<file path="config.mk">
export PLATFORM = ihp-sg13g2
export DESIGN_NAME = foc_loop_sequencer_flat
export DESIGN_NICKNAME = d
export VERILOG_FILES = /design/src/rtl/foc_stage_if.sv /design/src/rtl/foc_loop_sequencer.sv /design/src/flat_wrapper.sv
export SDC_FILE = /design/constraint.sdc
export NUM_CORES = 1
export LEC_CHECK = 0
export BUFFER_PORTS_ARGS = -buffer_cell sg13g2_buf_2
export CORE_MARGIN = 20
export CORE_UTILIZATION = 50
export DETAILED_ROUTE_END_ITERATION = 10
export PLACE_DENSITY = 0.76
export SETUP_SLACK_MARGIN = 0.3
export SLEW_MARGIN = 30
export SYNTH_ARGS = -nofsm -noshare
export SYNTH_HDL_FRONTEND = slang
export SYNTH_SLANG_ARGS = --single-unit
</file>
<file path="constraint.sdc">
create_clock -name clk -period 1.15 [get_ports clk]
set_clock_uncertainty 0.15 [all_clocks]
set_input_delay 0.0575 -clock clk [delete_from_list [all_inputs] [get_ports clk]]
set_output_delay 0.0575 -clock clk [all_outputs]
set_load 0.02 [all_outputs]
</file>
<file path="src/rtl/foc_stage_if.sv">
// Start/done handshake bundle between the loop sequencer and the four FOC datapath stages.
interface foc_stage_if;
  logic adc_start;
  logic xform_start;
  logic pi_start;
  logic pwm_start;
  logic adc_done;
  logic xform_done;
  logic pi_done;
  logic pwm_done;

  modport master (
    output adc_start, xform_start, pi_start, pwm_start,
    input  adc_done, xform_done, pi_done, pwm_done
  );

  modport slave (
    input  adc_start, xform_start, pi_start, pwm_start,
    output adc_done, xform_done, pi_done, pwm_done
  );
endinterface

</file>
<file path="src/rtl/foc_loop_sequencer.sv">
// Runs one ADC -> Clarke/Park -> PI -> PWM iteration per control tick, with per-stage
// watchdog, saturating tick-overrun count and last-iteration latency measurement.
module foc_loop_sequencer #(
  parameter int unsigned TIMEOUT = 1024,
  parameter int unsigned CNT_W   = 8,
  parameter int unsigned LAT_W   = 12
) (
  input  logic             clk,
  input  logic             nrst,
  input  logic             en,
  input  logic             tick,
  input  logic             clear_fault,
  foc_stage_if.master      stg,
  output logic             busy,
  output logic             fault,
  output logic [1:0]       fault_stage,
  output logic [CNT_W-1:0] overrun_cnt,
  output logic [LAT_W-1:0] last_latency
);

  localparam int unsigned TMR_W = $clog2(TIMEOUT);
  localparam logic [TMR_W-1:0] TMR_LAST = TMR_W'(TIMEOUT - 1);

  typedef enum logic [2:0] {StIdle, StAdc, StXform, StPi, StPwm, StFault} state_e;

  state_e             state_q, state_d, next_stage;
  logic [TMR_W-1:0]   timer_q, timer_d;
  logic [LAT_W-1:0]   lat_q, lat_d, last_lat_q, last_lat_d;
  logic [CNT_W-1:0]   ovr_q, ovr_d;
  logic [3:0]         start_q, start_d;
  logic               busy_q, busy_d, fault_q, fault_d;
  logic [1:0]         fault_stage_q, fault_stage_d, stage_idx;
  logic               in_stage, stage_done, timed_out, entering;

  always_comb begin
    state_d       = state_q;
    in_stage      = 1'b0;
    stage_done    = 1'b0;
    stage_idx     = 2'd0;
    next_stage    = StIdle;
    unique case (state_q)
      StAdc:   begin in_stage = 1'b1; stage_done = stg.adc_done;   stage_idx = 2'd0;
                     next_stage = StXform; end
      StXform: begin in_stage = 1'b1; stage_done = stg.xform_done; stage_idx = 2'd1;
                     next_stage = StPi; end
      StPi:    begin in_stage = 1'b1; stage_done = stg.pi_done;    stage_idx = 2'd2;
                     next_stage = StPwm; end
      StPwm:   begin in_stage = 1'b1; stage_done = stg.pwm_done;   stage_idx = 2'd3;
                     next_stage = StIdle; end
      default: ;
    endcase

    // Done beats the watchdog when both land in the same cycle.
    timed_out = in_stage && !stage_done && (timer_q == TMR_LAST);

    if (state_q == StIdle) begin
      if (tick && en) state_d = StAdc;
    end else if (state_q == StFault) begin
      if (clear_fault) state_d = StIdle;
    end else if (stage_done) begin
      state_d = next_stage;
    end else if (timed_out) begin
      state_d = StFault;
    end

    entering = (state_d != state_q);
    timer_d  = (in_stage && !entering) ? timer_q + 1'b1 : '0;

    // The ADC entry cycle is the first busy cycle of the iteration.
    if (state_q == StIdle && state_d == StAdc) lat_d = LAT_W'(1);
    else if (in_stage && lat_q != '1)          lat_d = lat_q + 1'b1;
    else                                       lat_d = lat_q;

    last_lat_d = (state_q == StPwm && state_d == StIdle) ? lat_q : last_lat_q;

    start_d = '0;
    if (entering) begin
      case (state_d)
        StAdc:   start_d[0] = 1'b1;
        StXform: start_d[1] = 1'b1;
        StPi:    start_d[2] = 1'b1;
        StPwm:   start_d[3] = 1'b1;
        default: ;
      endcase
    end

    busy_d        = (state_d == StAdc) || (state_d == StXform) ||
                    (state_d == StPi)  || (state_d == StPwm);
    fault_d       = (state_d == StFault);
    fault_stage_d = timed_out ? stage_idx : fault_stage_q;
    ovr_d         = (tick && busy_q && ovr_q != '1) ? ovr_q + 1'b1 : ovr_q;
  end

  always_ff @(posedge clk or negedge nrst) begin
    if (!nrst) begin
      state_q       <= StIdle;
      timer_q       <= '0;
      lat_q         <= '0;
      last_lat_q    <= '0;
      ovr_q         <= '0;
      start_q       <= '0;
      busy_q        <= 1'b0;
      fault_q       <= 1'b0;
      fault_stage_q <= 2'd0;
    end else begin
      state_q       <= state_d;
      timer_q       <= timer_d;
      lat_q         <= lat_d;
      last_lat_q    <= last_lat_d;
      ovr_q         <= ovr_d;
      start_q       <= start_d;
      busy_q        <= busy_d;
      fault_q       <= fault_d;
      fault_stage_q <= fault_stage_d;
    end
  end

  assign stg.adc_start   = start_q[0];
  assign stg.xform_start = start_q[1];
  assign stg.pi_start    = start_q[2];
  assign stg.pwm_start   = start_q[3];
  assign busy            = busy_q;
  assign fault           = fault_q;
  assign fault_stage     = fault_stage_q;
  assign overrun_cnt     = ovr_q;
  assign last_latency    = last_lat_q;

endmodule

</file>
<file path="src/flat_wrapper.sv">
// flat-port wrapper written by rule: the top's interface ports become plain ports
module foc_loop_sequencer_flat 
#(
  parameter int unsigned TIMEOUT = 1024,
  parameter int unsigned CNT_W   = 8,
  parameter int unsigned LAT_W   = 12
)
  (clk, nrst, en, tick, clear_fault, busy, fault, fault_stage, overrun_cnt, last_latency, stg_adc_start, stg_xform_start, stg_pi_start, stg_pwm_start, stg_adc_done, stg_xform_done, stg_pi_done, stg_pwm_done);
  foc_stage_if stg_i ();
  input  logic clk;
  input  logic nrst;
  input  logic en;
  input  logic tick;
  input  logic clear_fault;
  output logic busy;
  output logic fault;
  output logic [1:0] fault_stage;
  output logic [CNT_W-1:0] overrun_cnt;
  output logic [LAT_W-1:0] last_latency;
  output wire logic [$bits(stg_i.adc_start)-1:0] stg_adc_start;
  output wire logic [$bits(stg_i.xform_start)-1:0] stg_xform_start;
  output wire logic [$bits(stg_i.pi_start)-1:0] stg_pi_start;
  output wire logic [$bits(stg_i.pwm_start)-1:0] stg_pwm_start;
  input wire logic [$bits(stg_i.adc_done)-1:0] stg_adc_done;
  input wire logic [$bits(stg_i.xform_done)-1:0] stg_xform_done;
  input wire logic [$bits(stg_i.pi_done)-1:0] stg_pi_done;
  input wire logic [$bits(stg_i.pwm_done)-1:0] stg_pwm_done;
  assign stg_adc_start = stg_i.adc_start;
  assign stg_xform_start = stg_i.xform_start;
  assign stg_pi_start = stg_i.pi_start;
  assign stg_pwm_start = stg_i.pwm_start;
  assign stg_i.adc_done = stg_adc_done;
  assign stg_i.xform_done = stg_xform_done;
  assign stg_i.pi_done = stg_pi_done;
  assign stg_i.pwm_done = stg_pwm_done;
  foc_loop_sequencer #(.TIMEOUT(TIMEOUT), .CNT_W(CNT_W), .LAT_W(LAT_W)) u_core (.clk(clk), .nrst(nrst), .en(en), .tick(tick), .clear_fault(clear_fault), .stg(stg_i), .busy(busy), .fault(fault), .fault_stage(fault_stage), .overrun_cnt(overrun_cnt), .last_latency(last_latency));
endmodule
</file>
<file path="ihp-sg13g2_excerpts/config.mk">
# From ihp-sg13g2/config.mk (excerpt)
# A value set with ?= is a default, which the design's own settings replace.
export DONT_USE_CELLS += \
sg13g2_lgcp_1 \
sg13g2_sighold \
sg13g2_slgcp_1 \
sg13g2_dfrbp_2
export IO_PLACER_V ?= Metal2
export IO_PLACER_H ?= Metal3
export CORE_MARGIN ?= 17.5
export PLACE_DENSITY ?= 0.65
export MIN_ROUTING_LAYER    ?= Metal2
export MAX_ROUTING_LAYER    ?= Metal5
</file>
<file path="ihp-sg13g2_excerpts/tech.lef">
# From ihp-sg13g2/lef/sg13g2_tech.lef (excerpt)
LAYER Metal2
  TYPE ROUTING ;
  DIRECTION VERTICAL ;
  PITCH 0.48 ;
  WIDTH 0.20 ;
END Metal2
LAYER Metal3
  TYPE ROUTING ;
  DIRECTION HORIZONTAL ;
  PITCH 0.42 ;
  WIDTH 0.20 ;
END Metal3
LAYER Metal4
  TYPE ROUTING ;
  DIRECTION VERTICAL ;
  PITCH 0.48 ;
  WIDTH 0.20 ;
END Metal4
LAYER Metal5
  TYPE ROUTING ;
  DIRECTION HORIZONTAL ;
  PITCH 0.42 ;
  WIDTH 0.20 ;
END Metal5
# From ihp-sg13g2/lef/sg13g2_stdcell.lef (excerpt)
SITE CoreSite
  CLASS CORE ;
  SIZE 0.48 BY 3.78 ;
END CoreSite
</file>
<file path="ihp-sg13g2_excerpts/setRC.tcl">
# From ihp-sg13g2/setRC.tcl (excerpt)
# Resistance in kohm and capacitance in pF, per um of wire. Final timing uses extracted values instead.
set_layer_rc -layer Metal2 -resistance 2.53519E-03 -capacitance 1.69121E-04
set_layer_rc -layer Metal3 -resistance 1.54329E-03 -capacitance 1.82832E-04
set_layer_rc -layer Metal4 -resistance 6.31424E-04 -capacitance 1.66454E-04
set_layer_rc -layer Metal5 -resistance 6.84051E-04 -capacitance 8.57431E-05
set_wire_rc -signal -resistance 2.07259E-03 -capacitance 1.73072E-04
set_wire_rc -clock -resistance 2.48603E-03 -capacitance 1.44812E-04
</file>
<file path="ihp-sg13g2_excerpts/cells.lib">
/* Excerpt of the cell library that the flow read, with its values unchanged. It holds, for a
   selection of cell families, the type with the most instances after synthesis of the first run.
   Some cells of the worst setup path after layout of the first run are included. Some of that
   path's arcs have their delay table, in full. Other cells, attributes and tables are omitted. */
/* ihp-sg13g2/lib/sg13g2_stdcell_typ_1p20V_25C.lib */
library (sg13g2_stdcell_typ_1p20V_25C) {
  delay_model : table_lookup;
  capacitive_load_unit (1,pf);
  leakage_power_unit : "1pW";
  time_unit : "1ns";
  voltage_unit : "1V";
  input_threshold_pct_fall : 50;
  input_threshold_pct_rise : 50;
  nom_temperature : 25;
  nom_voltage : 1.2;
  output_threshold_pct_fall : 50;
  output_threshold_pct_rise : 50;
  slew_lower_threshold_pct_fall : 20;
  slew_lower_threshold_pct_rise : 20;
  slew_upper_threshold_pct_fall : 80;
  slew_upper_threshold_pct_rise : 80;
  operating_conditions (sg13g2_stdcell_typ_1p20V_25C) {
    process : 1;
    temperature : 25;
    voltage : 1.2;
  }
  lu_table_template (TIMING_DELAY_7x7ds1) {
    variable_1 : input_net_transition;
    variable_2 : total_output_net_capacitance;
  }
  cell (sg13g2_a21oi_1) {
    area : 9.072;
    pin (Y) {
      direction : "output";
      function : "!((A1*A2)+B1)";
      max_capacitance : 0.3;
      timing () {
        related_pin : "A2";
        timing_sense : negative_unate;
        timing_type : combinational;
        cell_rise (TIMING_DELAY_7x7ds1) {
          index_1 ("0.0186, 0.0966, 0.174, 0.3294, 0.6408, 1.263, 2.5074");
          index_2 ("0.001, 0.0234, 0.039, 0.0648, 0.108, 0.18, 0.3");
          values ( \
            "0.0549455, 0.186451, 0.276798, 0.42621, 0.675843, 1.09195, 1.7847", \
            "0.0831245, 0.219637, 0.310125, 0.459486, 0.709508, 1.12567, 1.81979", \
            "0.100136, 0.247476, 0.338835, 0.488364, 0.738427, 1.15533, 1.84734", \
            "0.12236, 0.296557, 0.393826, 0.546295, 0.796906, 1.21322, 1.90683", \
            "0.149599, 0.375366, 0.487611, 0.654506, 0.914106, 1.33362, 2.02739", \
            "0.180584, 0.486707, 0.627909, 0.826543, 1.11728, 1.56075, 2.26428", \
            "0.221985, 0.635455, 0.826465, 1.08257, 1.43728, 1.94731, 2.70578" \
          );
        }
      }
    }
    pin (A1) {
      direction : "input";
      capacitance : 0.00301392;
    }
    pin (A2) {
      direction : "input";
      capacitance : 0.00304949;
    }
    pin (B1) {
      direction : "input";
      capacitance : 0.00287829;
    }
  }
  cell (sg13g2_buf_8) {
    area : 23.5872;
    pin (X) {
      direction : "output";
      function : "A";
      max_capacitance : 2.4;
      timing () {
        related_pin : "A";
        timing_sense : positive_unate;
        timing_type : combinational;
        cell_fall (TIMING_DELAY_7x7ds1) {
          index_1 ("0.0186, 0.0966, 0.174, 0.3294, 0.6408, 1.263, 2.5074");
          index_2 ("0.001, 0.1872, 0.312, 0.5184, 0.864, 1.44, 2.4");
          values ( \
            "0.0630408, 0.128584, 0.164302, 0.222447, 0.319423, 0.480942, 0.749679", \
            "0.100198, 0.166951, 0.202729, 0.260967, 0.357986, 0.519298, 0.787991", \
            "0.124937, 0.193854, 0.229647, 0.287936, 0.384826, 0.546217, 0.814808", \
            "0.160674, 0.234479, 0.270332, 0.328381, 0.425315, 0.58644, 0.855168", \
            "0.209615, 0.292884, 0.329405, 0.386781, 0.483137, 0.643491, 0.912004", \
            "0.270826, 0.368124, 0.405768, 0.465241, 0.5607, 0.720198, 0.98756", \
            "0.347584, 0.465706, 0.509064, 0.569767, 0.666411, 0.82741, 1.09411" \
          );
        }
      }
    }
    pin (A) {
      direction : "input";
      capacitance : 0.00856578;
    }
  }
  cell (sg13g2_dfrbpq_1) {
    area : 48.9888;
    cell_leakage_power : 510.516;
    pin (Q) {
      direction : "output";
      function : "IQ";
      max_capacitance : 0.3;
    }
    pin (CLK) {
      direction : "input";
      capacitance : 0.00276968;
    }
    pin (D) {
      direction : "input";
      capacitance : 0.00141962;
    }
    pin (RESET_B) {
      direction : "input";
      capacitance : 0.00508666;
    }
    ff (IQ,IQN) {
      clear : "RESET_B'";
      clocked_on : "CLK";
      next_state : "D";
    }
  }
  cell (sg13g2_mux2_1) {
    area : 18.144;
    cell_leakage_power : 246.339;
    pin (X) {
      direction : "output";
      function : "(!S*A0)+(S*A1)";
      max_capacitance : 0.3;
    }
    pin (A0) {
      direction : "input";
      capacitance : 0.00278055;
    }
    pin (A1) {
      direction : "input";
      capacitance : 0.00288461;
    }
    pin (S) {
      direction : "input";
      capacitance : 0.00505031;
    }
  }
  cell (sg13g2_nand2_1) {
    area : 7.2576;
    cell_leakage_power : 81.2456;
    pin (Y) {
      direction : "output";
      function : "!(A*B)";
      max_capacitance : 0.3;
    }
    pin (A) {
      direction : "input";
      capacitance : 0.00288593;
    }
    pin (B) {
      direction : "input";
      capacitance : 0.00297812;
    }
  }
  cell (sg13g2_nor2_1) {
    area : 7.2576;
    cell_leakage_power : 82.9235;
    pin (Y) {
      direction : "output";
      function : "!(A+B)";
      max_capacitance : 0.3;
    }
    pin (A) {
      direction : "input";
      capacitance : 0.00304068;
    }
    pin (B) {
      direction : "input";
      capacitance : 0.00291906;
    }
  }
  cell (sg13g2_nor3_2) {
    area : 16.3296;
    pin (Y) {
      direction : "output";
      function : "!(A+B+C)";
      max_capacitance : 0.6;
      timing () {
        related_pin : "A";
        timing_sense : negative_unate;
        timing_type : combinational;
        cell_fall (TIMING_DELAY_7x7ds1) {
          index_1 ("0.0186, 0.0966, 0.174, 0.3294, 0.6408, 1.263, 2.5074");
          index_2 ("0.001, 0.0468, 0.078, 0.1296, 0.216, 0.36, 0.6");
          values ( \
            "0.0262725, 0.0810748, 0.116136, 0.173623, 0.269644, 0.42869, 0.693746", \
            "0.0566135, 0.128272, 0.165481, 0.22373, 0.319471, 0.478643, 0.74375", \
            "0.0743555, 0.164919, 0.207855, 0.270521, 0.368586, 0.527861, 0.792652", \
            "0.0987933, 0.220839, 0.274707, 0.350323, 0.459083, 0.62431, 0.890151", \
            "0.131998, 0.302776, 0.376038, 0.474456, 0.609862, 0.800712, 1.08347", \
            "0.173993, 0.417637, 0.521407, 0.656807, 0.839378, 1.0822, 1.41932", \
            "0.224347, 0.56549, 0.717142, 0.913593, 1.16654, 1.502, 1.94158" \
          );
        }
      }
    }
    pin (A) {
      direction : "input";
      capacitance : 0.00575969;
    }
    pin (B) {
      direction : "input";
      capacitance : 0.0057518;
    }
    pin (C) {
      direction : "input";
      capacitance : 0.00557185;
    }
  }
  cell (sg13g2_xnor2_1) {
    area : 14.5152;
    cell_leakage_power : 194.767;
    pin (Y) {
      direction : "output";
      function : "!(A^B)";
      max_capacitance : 0.3;
    }
    pin (A) {
      direction : "input";
      capacitance : 0.00562179;
    }
    pin (B) {
      direction : "input";
      capacitance : 0.00508831;
    }
  }
}
</file>
* The excerpt's cells in the synthesized netlist of the first run
** Instances and area
- dfrbpq_1 :: count 53, area 2596.4 sq um
- nor2_1 :: count 23, area 166.9 sq um
- mux2_1 :: count 14, area 254.0 sq um
- xnor2_1 :: count 13, area 188.7 sq um
- nand2_1 :: count 12, area 87.1 sq um
- a21oi_1 :: count 10, area 90.7 sq um
- buf_8 :: count 2, area 47.2 sq um
- other types (24) :: count 100, area 1066.8 sq um
- total :: count 227, area 4497.8 sq um

* Worst setup path after layout of the first run, arc by arc
With extracted wires. A load is pins plus wire; the timer also models wire resistance, so a delay can differ from the table's value at that load.
** Start of the path
- Path kind :: register -> register
- Clock arrival at the launching flip-flop :: 0.2342 ns
** Arcs
- dfrbpq_2 :: arc CLK -> Q, transitions rise -> fall, wire delay to the input 0.0000 ns, slew at the input 0.0590 ns, output load 0.0287 pF, cell delay 0.2237 ns, output arrival 0.4579 ns
- buf_8 :: arc A -> X, transitions fall -> fall, wire delay to the input 0.0003 ns, slew at the input 0.0564 ns, output load 0.0292 pF, cell delay 0.0910 ns, output arrival 0.5492 ns
- inv_1 :: arc A -> Y, transitions fall -> rise, wire delay to the input 0.0001 ns, slew at the input 0.0270 ns, output load 0.0078 pF, cell delay 0.0429 ns, output arrival 0.5922 ns
- buf_1 :: arc A -> X, transitions rise -> rise, wire delay to the input 0.0000 ns, slew at the input 0.0397 ns, output load 0.0197 pF, cell delay 0.1135 ns, output arrival 0.7057 ns
- nand3_1 :: arc B -> Y, transitions rise -> fall, wire delay to the input 0.0002 ns, slew at the input 0.0878 ns, output load 0.0125 pF, cell delay 0.1497 ns, output arrival 0.8556 ns
- a21oi_1 :: arc A2 -> Y, transitions fall -> rise, wire delay to the input 0.0002 ns, slew at the input 0.1265 ns, output load 0.0106 pF, cell delay 0.1496 ns, output arrival 1.0054 ns
- nor3_2 :: arc A -> Y, transitions rise -> fall, wire delay to the input 0.0002 ns, slew at the input 0.1211 ns, output load 0.0036 pF, cell delay 0.0667 ns, output arrival 1.0722 ns
- a221oi_1 :: arc B2 -> Y, transitions fall -> rise, wire delay to the input 0.0000 ns, slew at the input 0.0438 ns, output load 0.0064 pF, cell delay 0.1646 ns, output arrival 1.2368 ns
** End of the path
- Arrival time :: 1.2369 ns
- Data required time :: 1.0782 ns
- Slack :: -0.1587 ns

==> results of run 1 <==
==> power by group through the flow <==
stage	sequential, mW	clock [mW]	combinational (mW)
6_report	3.66	0.734	2.83
5_1_grt	3.71	0.812	3.03
3_3_place_gp	3.67	0	2.03
4_1_cts	3.64	0.741	2.43
2_1_floorplan	3.91	0	1.06
3_5_place_dp	3.69	0	2.06
==> per-stage QoR <==
step,instances,hold slack [ps],worst slack [ps]
floorplan,227,4.32,-47.6
global placement,319,88.7,-54.9
detailed placement,319,89.4,-103
CTS,359,-153,-93.4
global route,374,-150,-198
finish,374,-139,-159
==> synth_stat cells (all sizes together) <==
library cell,instances,share of area [%]
or2,4,0.81
and4,7,2.3
or3,1,0.32
buf,7,2.2
nor3,8,1.6
nand3b,1,0.28
and3,5,1.4
nor2,23,3.7
o21ai,5,1.0
a22oi,3,0.72
dfrbpq,53,58
a21o,6,1.7
nor2b,6,1.2
nand3,11,2.2
and2,3,0.61
xnor2,13,4.2
a21oi,11,2.3
xor2,10,3.2
nor4,2,0.73
nand2b,4,0.81
mux2,14,5.6
a221oi,2,0.65
inv,10,1.2
nand4,5,1.2
nand2,13,2.2
==> worst min-delay path by stage <==
stage              startpoint                end  slack (ps)  cells past startpoint
2_1_floorplan            nrst        u_core.busy           4                      0
3_3_place_gp   stg_xform_done  u_core.start_q[2]          90                      3
3_5_place_dp   stg_xform_done  u_core.start_q[2]          90                      3
4_1_cts        stg_xform_done  u_core.start_q[2]        -150                      3
5_1_grt        stg_xform_done  u_core.start_q[2]        -150                      3
6_report       stg_xform_done  u_core.start_q[2]        -140                      3
==> sequential cells by signal, summed over array words and instances (netlist names) <==
register and count:
u_core.fault 1, u_core.overrun_cnt 8, u_core.fault_stage 2, u_core.state_q 3, u_core.last_latency 12, u_core.lat_q 12
u_core.start_q 4, u_core.timer_q 10, u_core.busy 1
==> critical path, delay by kind of cell (launching register included) <==
kind / cells / cell delay [ps]
flip-flops: 1 / 220
AO/OA/AOI/OAI: 2 / 310
buffers and inverters: 3 / 240
AND/OR/NAND/NOR: 2 / 220
==> cell type report <==
class | instances | area, sq um | area share, %
flip-flops and latches | 53 | 2620 | 42.6
multi-input cells | 157 | 1910 | 31.1
clock buffers | 13 | 160 | 2.59
clock inverters | 3 | 16.3 | 0.265
repair buffers | 138 | 1390 | 22.6
inverters | 10 | 54.4 | 0.884
==> cell usage in the layout, fill, tap and decap left out, types with 6 or more instances in the layout <==
cell	Yosys	final
buf_1	2	76
buf_2	1	46
dfrbpq_1	53	39
mux2_1	14	14
buf_8	2	14
dfrbpq_2	0	14
inv_1	10	13
nor2_2	0	13
xnor2_1	13	13
nand3_1	11	11
buf_4	2	11
nor2_1	23	10
xor2_1	10	10
nand2_1	12	9
nor3_2	0	8
a21oi_2	1	8
and4_1	7	6
==> timing repair <==
item | in CTS | in global routing
endpoints found under the setup margin | 53 | 57
pin swaps | 36 | 30
resized for setup | 35 | 34
endpoints found under the hold margin | 13 | 7
setup buffers | 21 | 15
==> cells by family after synthesis <==
family / after synthesis / synth area share [%]
compound gates: 27 / 6.41
buf+inv: 17 / 3.43
xor+xnor: 23 / 7.42
mux: 14 / 5.65
simple gates: 93 / 19.4
flops: 53 / 57.7
==> metal layers <==
| metal | wire length (microns) | vias up | global-route usage (%) |
|---|---|---|---|
| Metal1 | - | 1122 | - |
| Metal2 | 4660 | 960 | 16.0 |
| Metal3 | 3550 | 68 | 9.36 |
| Metal4 | 384 | 0 | 0 |
| Metal5 | 0 | - | 0 |
==> out/results.tsv, run 1 <==
stage	metric	value	unit
setup_path	r2r_setup_slack	-160	ps
power	p_clk_share	10.2	%
grt	grt_usage	6.13	%
floorplanning	fp.coreArea	8580	sq um
floorplanning	nWellTaps	0	
cells_and_area	area_growth	37.0	%
timing	fin_setup_tns	-2840	ps
grt	grt_max_degree	9	
timing	finalCritPeriodShare	114	%
grt	grt_pass1_vias	2080	
synthesis	yosysUniqueCellTypes	31	
clocking	htree_levels	3	
power	finalPower	7.23	mW
floorplanning	die_area	18200	sq um
clocking	clock_path_buffers	2	
placement	hpwl	5760	microns
cells_and_area	finalNetCount	378	
hold_path	hp-class	primary input to register	
setup_path	critical_path.cell_chain	buf_8 -> inv_1 -> buf_1 -> nand3_1 -> a21oi_1 -> nor3_2 -> a221oi_1	
cells_and_area	utilization	71.8	%
placement	place_area	5300	sq um
floorplanning	die_x	135	microns
placement	gp_congestion	0.478	
routing	drc	0	
power	p_seq_share	50.7	%
placement	io_buffers	36	
power	p_leak	203	nW
floorplanning	core.rowCount	24	
setup_path	worst_path_max_delay_cell	dfrbpq_2	
setup_path	worstReg2RegStart	u_core.state_q[1]	
timing	finalMaxSlewViolations	0	
cells_and_area	drive_gt1_share	34.0	%
floorplanning	die_h	135	microns
timing	fmax	0.764	GHz
power	switchingPower	1.97	mW
cells_and_area	postLayoutCellArea	6160	sq um
synthesis	netlist_area	4500	sq um
floorplanning	ios	37	
routing	drt-pass1-iter-count	4	
power	sw_frac_of_total	27.3	%
routing	dr.first_iter.drc_count	115	
synthesis	synth.avg_cell_area	19.8	sq um
clocking	cts_num_sinks	53	
synthesis	synthCells	227	
routing	drtAntennaViolNets	0	
timing	fin_ws	-159	ps
clocking	clk_latency	230	ps
timing	hold_viol	4	
synthesis	seq_area_frac_synth	57.7	%
floorplanning	start_util	52.4	%
synthesis	syn-num-nets	236	
setup_path	required	1080	ps
timing	relSlewSlack	89.8	%
setup_path	critPathMaxFanout	8	
grt	grt_pass1_wl	12500	microns
synthesis	yosysWarnings	1	
run	maxCapViolations	0	
run_status	status	complete, but fails checks	
run_status	violations	negative hold slack, negative setup slack	
setup_path	rr_worst_depth	7	
power	peakVddDrop	9800	uV
routing	wl	8600	microns
setup_path	arrival	1240	ps
power	powerDensity	1170	nW/um^2
timing	setup_viol	29	
cells_and_area	nFillCells	356	
setup_path	cp-start-kind	register	
power	p_int	5.25	mW
setup_path	critPathKind	register to register	
routing	detail_route.wl_per_cell	23.0	microns
timing	drv_fanout	0	
clocking	path_clk_slew	60	ps
setup_path	rr_endpoint	u_core.busy	
routing	vias_per_cell	5.75	
clocking	root_buffer	buf_4	
clocking	cts_buffers	9	
timing	rsz0062_at_grt	yes	
synthesis	synth-seq-cells	53	
timing	final.min_clock_period	1310	ps
cells_and_area	diodes	0	
clocking	tritoncts	done	
routing	vias	2150	
grt	grt_overflow_total	0	
setup_path	worstSetupStartpoint	u_core.state_q[1]	
setup_path	cp-endpoint	u_core.busy	
timing	worst_pin_slew	255	ps
grt	antenna_found_initial	0	
timing	whs	-139	ps
setup_path	cpPeakStageDelay	220	ps
clocking	hold_buffers	3	
setup_path	end_kind	register	
power	combPwrFrac	39.2	%
Power figures use the tool's default switching activity.
==> inputs of run 2 (changes only) <==
- GPL_TIMING_DRIVEN: not set -> 0
==> run 2 against run 1 <==
The flow still finishes with violations (negative hold slack, negative setup slack). Hold slack improved by 5.4 ps. Largest cell class unchanged. Sequential share of layout area down 0.36 points. Critical path type unchanged. Largest power group unchanged. Setup slack lost 47 ps. Via count hardly changed.
==> out/results.tsv, run 2 (synthesis results as in run 1) <==
stage	metric	value	unit	change
timing	fmax	0.738	GHz	-3.5%
run	maxCapViolations	0		unchanged
cells_and_area	layout_commonest_cell	buf_1		
timing	worst_pin_slew	236	ps	-18.9 ps
power	powerDensity	1180	nW/um^2	+0.85%
hold_path	hp-class	primary input to register		
floorplanning	die_h	135	microns	unchanged
placement	io_buffers	36		unchanged
routing	drt-pass1-iter-count	4		unchanged
routing	drtAntennaViolNets	0		unchanged
grt	grt_max_degree	9		unchanged
routing	dr_wl_metal3	3750	microns	+5.5%
floorplanning	ios	37		unchanged
grt	gr-max-usage-layer	Metal2		
clocking	clk_latency	230	ps	about the same
power	peakVddDrop	7200	uV	-27%
grt	grt_pass1_wl	13600	microns	+8.9%
clocking	htree_levels	3		unchanged
setup_path	critPathMaxFanout	6		-2
timing	relSlewSlack	90.6	%	+0.75 points
setup_path	arrival	1330	ps	+90 ps
grt	grt_overflow_total	0		unchanged
placement	dp_cells	278		-13%
setup_path	cp-start-kind	register		
cells_and_area	finalNetCount	363		-4.0%
clocking	path_clk_slew	50	ps	about the same
setup_path	critPathKind	register to register		
grt	grt_pass1_vias	2190		+5.3%
clocking	cts_num_sinks	53		unchanged
timing	setup_viol	39		+34%
cells_and_area	nFillCells	320		-10%
routing	vias_per_cell	6.00		+4.4%
timing	finalMaxSlewViolations	0		unchanged
clocking	hold_buffers	2		-1
routing	dr.first_iter.drc_count	186		+62%
timing	final.min_clock_period	1360	ps	+47.1 ps
power	p_leak	209	nW	+3.0%
clocking	cts_buffers	9		unchanged
floorplanning	core.rowCount	24		unchanged
grt	antenna_found_initial	0		unchanged
cells_and_area	diodes	0		unchanged
cells_and_area	postLayoutCellArea	6240	sq um	+1.3%
cells_and_area	drive_gt1_share	36.6	%	+2.6 points
timing	drv_fanout	0		unchanged
cells_and_area	layout_common_cells	57 x buf_1, 42 x buf_2, 33 x dfrbpq_1		
routing	wl_metal2	5060	microns	+8.6%
floorplanning	nWellTaps	0		unchanged
grt	grt_util_metal4	0.264	%	+0.26 points
placement	hpwl	5460	microns	-5.3%
timing	fin_ws	-206	ps	-47.1 ps
floorplanning	fp.coreArea	8580	sq um	unchanged
cells_and_area	fin_cells	358		-4.3%
clocking	tritoncts	done		
power	finalPower	7.38	mW	+2.1%
routing	detail_route.wl_per_cell	26.0	microns	+13%
routing	wl	9320	microns	+8.4%
routing	metal4WireLength	511	microns	+33%
grt	gr-usage-metal3	9.74	%	+0.38 points
floorplanning	start_util	52.4	%	unchanged
grt	grt_usage	6.84	%	+0.71 points
run_status	violations	negative hold slack, negative setup slack		
routing	drc	0		unchanged
clocking	root_buffer	buf_4		
timing	rsz0062_at_grt	yes		
grt	grtUsagemetal2	18.5	%	+2.5 points
routing	vias	2149		-0.047%
placement	place_area	5000	sq um	-5.6%
timing	finalCritPeriodShare	118	%	+4.1 points
setup_path	end_kind	register		
setup_path	required	1120	ps	+40 ps
placement	gp_congestion	0.473		-1.1%
run_status	status	complete, but fails checks		
timing	whs	-133	ps	+5.45 ps
timing	hold_viol	3		-1
floorplanning	die_area	18200	sq um	unchanged
floorplanning	die_x	135	microns	unchanged
clocking	clock_path_buffers	2		unchanged
cells_and_area	area_growth	38.7	%	
-- run 2: report_power, final --
part | total, mW | internal, mW | switching, mW
clock | 0.727 | 0.326 | 0.401
sequential | 3.71 | 3.43 | 0.287
combinational | 2.94 | 1.60 | 1.34
-- run 2: worst max-delay path, stage by stage (launching register included) --
cell,delay [ps]
dfrbpq_2,210
buf_8,90
buf_16,70
nand3b_1,120
a21o_1,150
o21ai_1,60
buf_1,90
buf_1,60
buf_1,70
buf_1,80
buf_1,80
nor2_1,30
-- run 2: stage by stage --
stage	utilization (%)	setup WS [ps]	setup TNS, ps
finish	72.7	-206	-4050
global route	72.7	-285	-6640
CTS	69.8	-136	-1930
detailed placement	58.3	-411	-7070
global placement	57.0	-163	-2830
floorplan	-	-47.6	-172
-- run 2: path summary, 6_finish.rpt --
check | from | slack [ps] | end | cells past startpoint
setup / recovery | u_core.state_q[1] | -210 | u_core.timer_q[8] | 11
min in group asynchronous | nrst | 220 | u_core.overrun_cnt[5] | 3
hold reg to reg | u_core.lat_q[2] | 160 | u_core.lat_q[2] | 2
hold / removal | stg_xform_done | -130 | u_core.start_q[2] | 3
setup reg to reg | u_core.state_q[1] | -210 | u_core.timer_q[8] | 11
max in group asynchronous | nrst | 420 | u_core.timer_q[0] | 4
-- run 2: area by class of cell --
| class | instances | area (sq um) | share of cell area [%] |
|---|---|---|---|
| inverter | 10 | 56.2 | 0.902 |
| clock inverter | 3 | 16.3 | 0.262 |
| multi-input combinational | 157 | 1880 | 30.2 |
| timing repair buffer | 116 | 1340 | 21.4 |
| sequential | 53 | 2630 | 42.2 |
| clock buffer | 12 | 152 | 2.44 |
| buffer | 7 | 163 | 2.62 |
-- run 2: repair_timing --
item                                    4_1_cts  5_1_grt
setup buffers                                50       13
gates resized for setup                      66       16
pin swaps                                    35       22
endpoints found under the setup margin       61       55
endpoints found under the hold margin        10        4
-- run 2: layer usage --
layer	vias to the layer above	share of wire, %
Metal1	1081	-
Metal2	987	54
Metal3	81	40
Metal4	0	5.5
Metal5	-	0
==> inputs of run 3 (changes only) <==
- CORE_ASPECT_RATIO: not set -> 0.75
- clock period: 1.15 -> 1.14 ns (I/O delays scaled with it)
==> run 3 against run 2 <==
The run still ends with negative hold slack, negative setup slack unresolved. Largest cell class unchanged. Clock-buffer cell count increased by 1. Critical path depth unchanged. Setup slack got worse by 67 ps. Wire length up 3.5%.
==> out/results.tsv, run 3 (synthesis results as in run 1) <==
stage	metric	value	unit	change
floorplanning	fp.coreArea	8650	sq um	+0.82%
routing	drt-pass1-iter-count	4		unchanged
grt	grt_usage	7.01	%	+0.17 points
floorplanning	die_x	150	microns	+11%
floorplanning	core.rowCount	21		-13%
placement	gp_congestion	0.473		about the same
routing	vias_per_cell	6.10		+1.5%
placement	preCtsSetupSlack	-379	ps	+32.2 ps
routing	dr.first_iter.drc_count	154		-17%
power	finalPower	7.59	mW	+2.9%
setup_path	worstReg2RegStart	u_core.state_q[0]		
run_status	violations	negative hold slack, negative setup slack		
grt	antenna_found_initial	0		unchanged
clocking	path_clk_slew	60	ps	about the same
placement	place_area	4990	sq um	-0.15%
setup_path	end_kind	register		
setup_path	critical_path.cell_chain	buf_8 -> buf_16 -> nand2b_1 -> a221oi_1 -> o21ai_1 -> buf_1 -> buf_1 -> buf_1 -> buf_1 -> buf_2 -> nor2_2		
setup_path	cp_top_family	buffers and inverters		
timing	setup_viol	38		-2.6%
clocking	htree_levels	3		unchanged
timing	whs	-151	ps	-17.5 ps
cells_and_area	finalNetCount	370		+1.9%
clocking	root_buffer	buf_4		
clocking	clock_path_buffers	2		unchanged
timing	worst_pin_slew	243	ps	+6.58 ps
setup_path	critPathBufInv	7		unchanged
setup_path	arrival	1390	ps	+60 ps
clocking	clk_latency	240	ps	about the same
setup_path	rr_worst_depth	11		unchanged
routing	drc	0		unchanged
clocking	cts_buffers	9		unchanged
floorplanning	die_area	18300	sq um	+0.44%
timing	fmax	0.708	GHz	-4.1%
routing	drtAntennaViolNets	0		unchanged
setup_path	cp_common_cell	buf_1		
floorplanning	start_util	52.0	%	-0.43 points
cells_and_area	postLayoutCellArea	6340	sq um	+1.6%
placement	hpwl	5550	microns	+1.6%
cells_and_area	area_growth	40.9	%	
power	powerDensity	1200	nW/um^2	+1.3%
setup_path	required	1110	ps	about the same
hold_path	hold_start	stg_xform_done		
timing	drv_fanout	0		unchanged
grt	grt_pass1_vias	2173		-0.78%
setup_path	cpPeakStageDelay	210	ps	about the same
floorplanning	die_h	122	microns	-9.4%
grt	grt_max_degree	9		unchanged
clocking	cts_num_sinks	53		unchanged
setup_path	critPathMaxFanout	7		+1
setup_path	r2r_setup_slack	-270	ps	-70 ps
routing	vias	2231		+3.8%
floorplanning	nWellTaps	0		unchanged
cells_and_area	drive_gt1_share	42.3	%	+5.8 points
timing	fin_ws	-273	ps	-67.3 ps
clocking	hold_buffers	2		unchanged
timing	finalMaxSlewViolations	0		unchanged
routing	detail_route.wl_per_cell	26.3	microns	+1.3%
cells_and_area	fin_cells	366		+2.2%
power	peakVddDrop	16700	uV	+130%
placement	dp_cells	277		-0.36%
timing	final.min_clock_period	1410	ps	+57.3 ps
power	p_leak	207	nW	-1.1%
setup_path	rr_endpoint	u_core.timer_q[8]		
setup_path	critPathKind	register to register		
setup_path	worst_path_max_delay_cell	dfrbpq_2		
cells_and_area	diodes	0		unchanged
hold_path	hold_end	u_core.start_q[2]		
cells_and_area	layout_commonest_cell	buf_1		
hold_path	hp-class	primary input to register		
hold_path	min_path_cells	3		unchanged
clocking	tritoncts	done		
timing	rsz0062_at_grt	yes		
run	maxCapViolations	0		unchanged
timing	relSlewSlack	90.3	%	-0.26 points
floorplanning	ios	37		unchanged
placement	io_buffers	36		unchanged
routing	wl	9640	microns	+3.5%
cells_and_area	utilization	73.3	%	+0.56 points
grt	grt_overflow_total	0		unchanged
timing	finalCritPeriodShare	124	%	+6.1 points
grt	grt_pass1_wl	14100	microns	+3.3%
timing	hold_viol	3		unchanged
setup_path	cp-start-kind	register		
run_status	status	complete, but fails checks		
cells_and_area	layout_common_cells	57 x buf_1, 52 x buf_2, 27 x dfrbpq_2		
-- run 3: cell count changes in the layout (fill, tap and decap cells not counted), sizes merged --
| cell | before | now |
|---|---|---|
| buf | 133 | 141 |
-- run 3: what timing repair did --
item,in CTS,in global routing
setup endpoints to repair,74,69
pin swaps,39,25
endpoints found under the hold margin,8,2
resized for setup,79,27
setup buffers,49,22
-- run 3: how the worst max path moves through the flow --
stage	slack, ps	start	to	cells after the start
after floorplan	-60	u_core.state_q[1]	u_core.lat_q[6]	6
after global placement	-170	u_core.state_q[1]	u_core.lat_q[6]	6
after detailed placement	-380	u_core.state_q[0]	u_core.timer_q[4]	9
after CTS	-170	u_core.state_q[0]	u_core.timer_q[8]	11
after global routing	-360	u_core.state_q[0]	u_core.timer_q[8]	11
final	-270	u_core.state_q[0]	u_core.timer_q[8]	11
-- run 3: cell type report --
cell class / instances / area [sq um]
fill: 333 / 2310
buffer: 7 / 163
clock buffer: 13 / 160
timing repair buffer: 123 / 1380
sequential: 53 / 2650
multi-input combinational: 157 / 1920
inverter: 10 / 56.2
clock inverter: 3 / 16.3
-- run 3: power by group --
group	total, mW	internal (mW)	switching, mW
clock network	0.756	0.339	0.417
logic	3.06	1.68	1.38
registers	3.78	3.46	0.314
-- run 3: tightest hold or removal path: stages --
cell and delay [ps]:
buf_2 60, nand2_1 50, nor2_1 30
-- run 3: routing by layer --
layer	routed length [microns]	up-vias	GRT usage, %
Metal1	-	1101	-
Metal4	701	5	0.0792
Metal3	3890	99	10.6
Metal5	61	-	0
Metal2	4990	1026	18.4
-- run 3: metrics by stage --
stage / TNS, ps / hold WS [ps]
after floorplan: -306 / 3.82
after global placement: -3070 / 81.9
after detailed placement: -7580 / 81.0
after CTS: -2450 / -172
after global routing: -9510 / -161
final: -6410 / -151
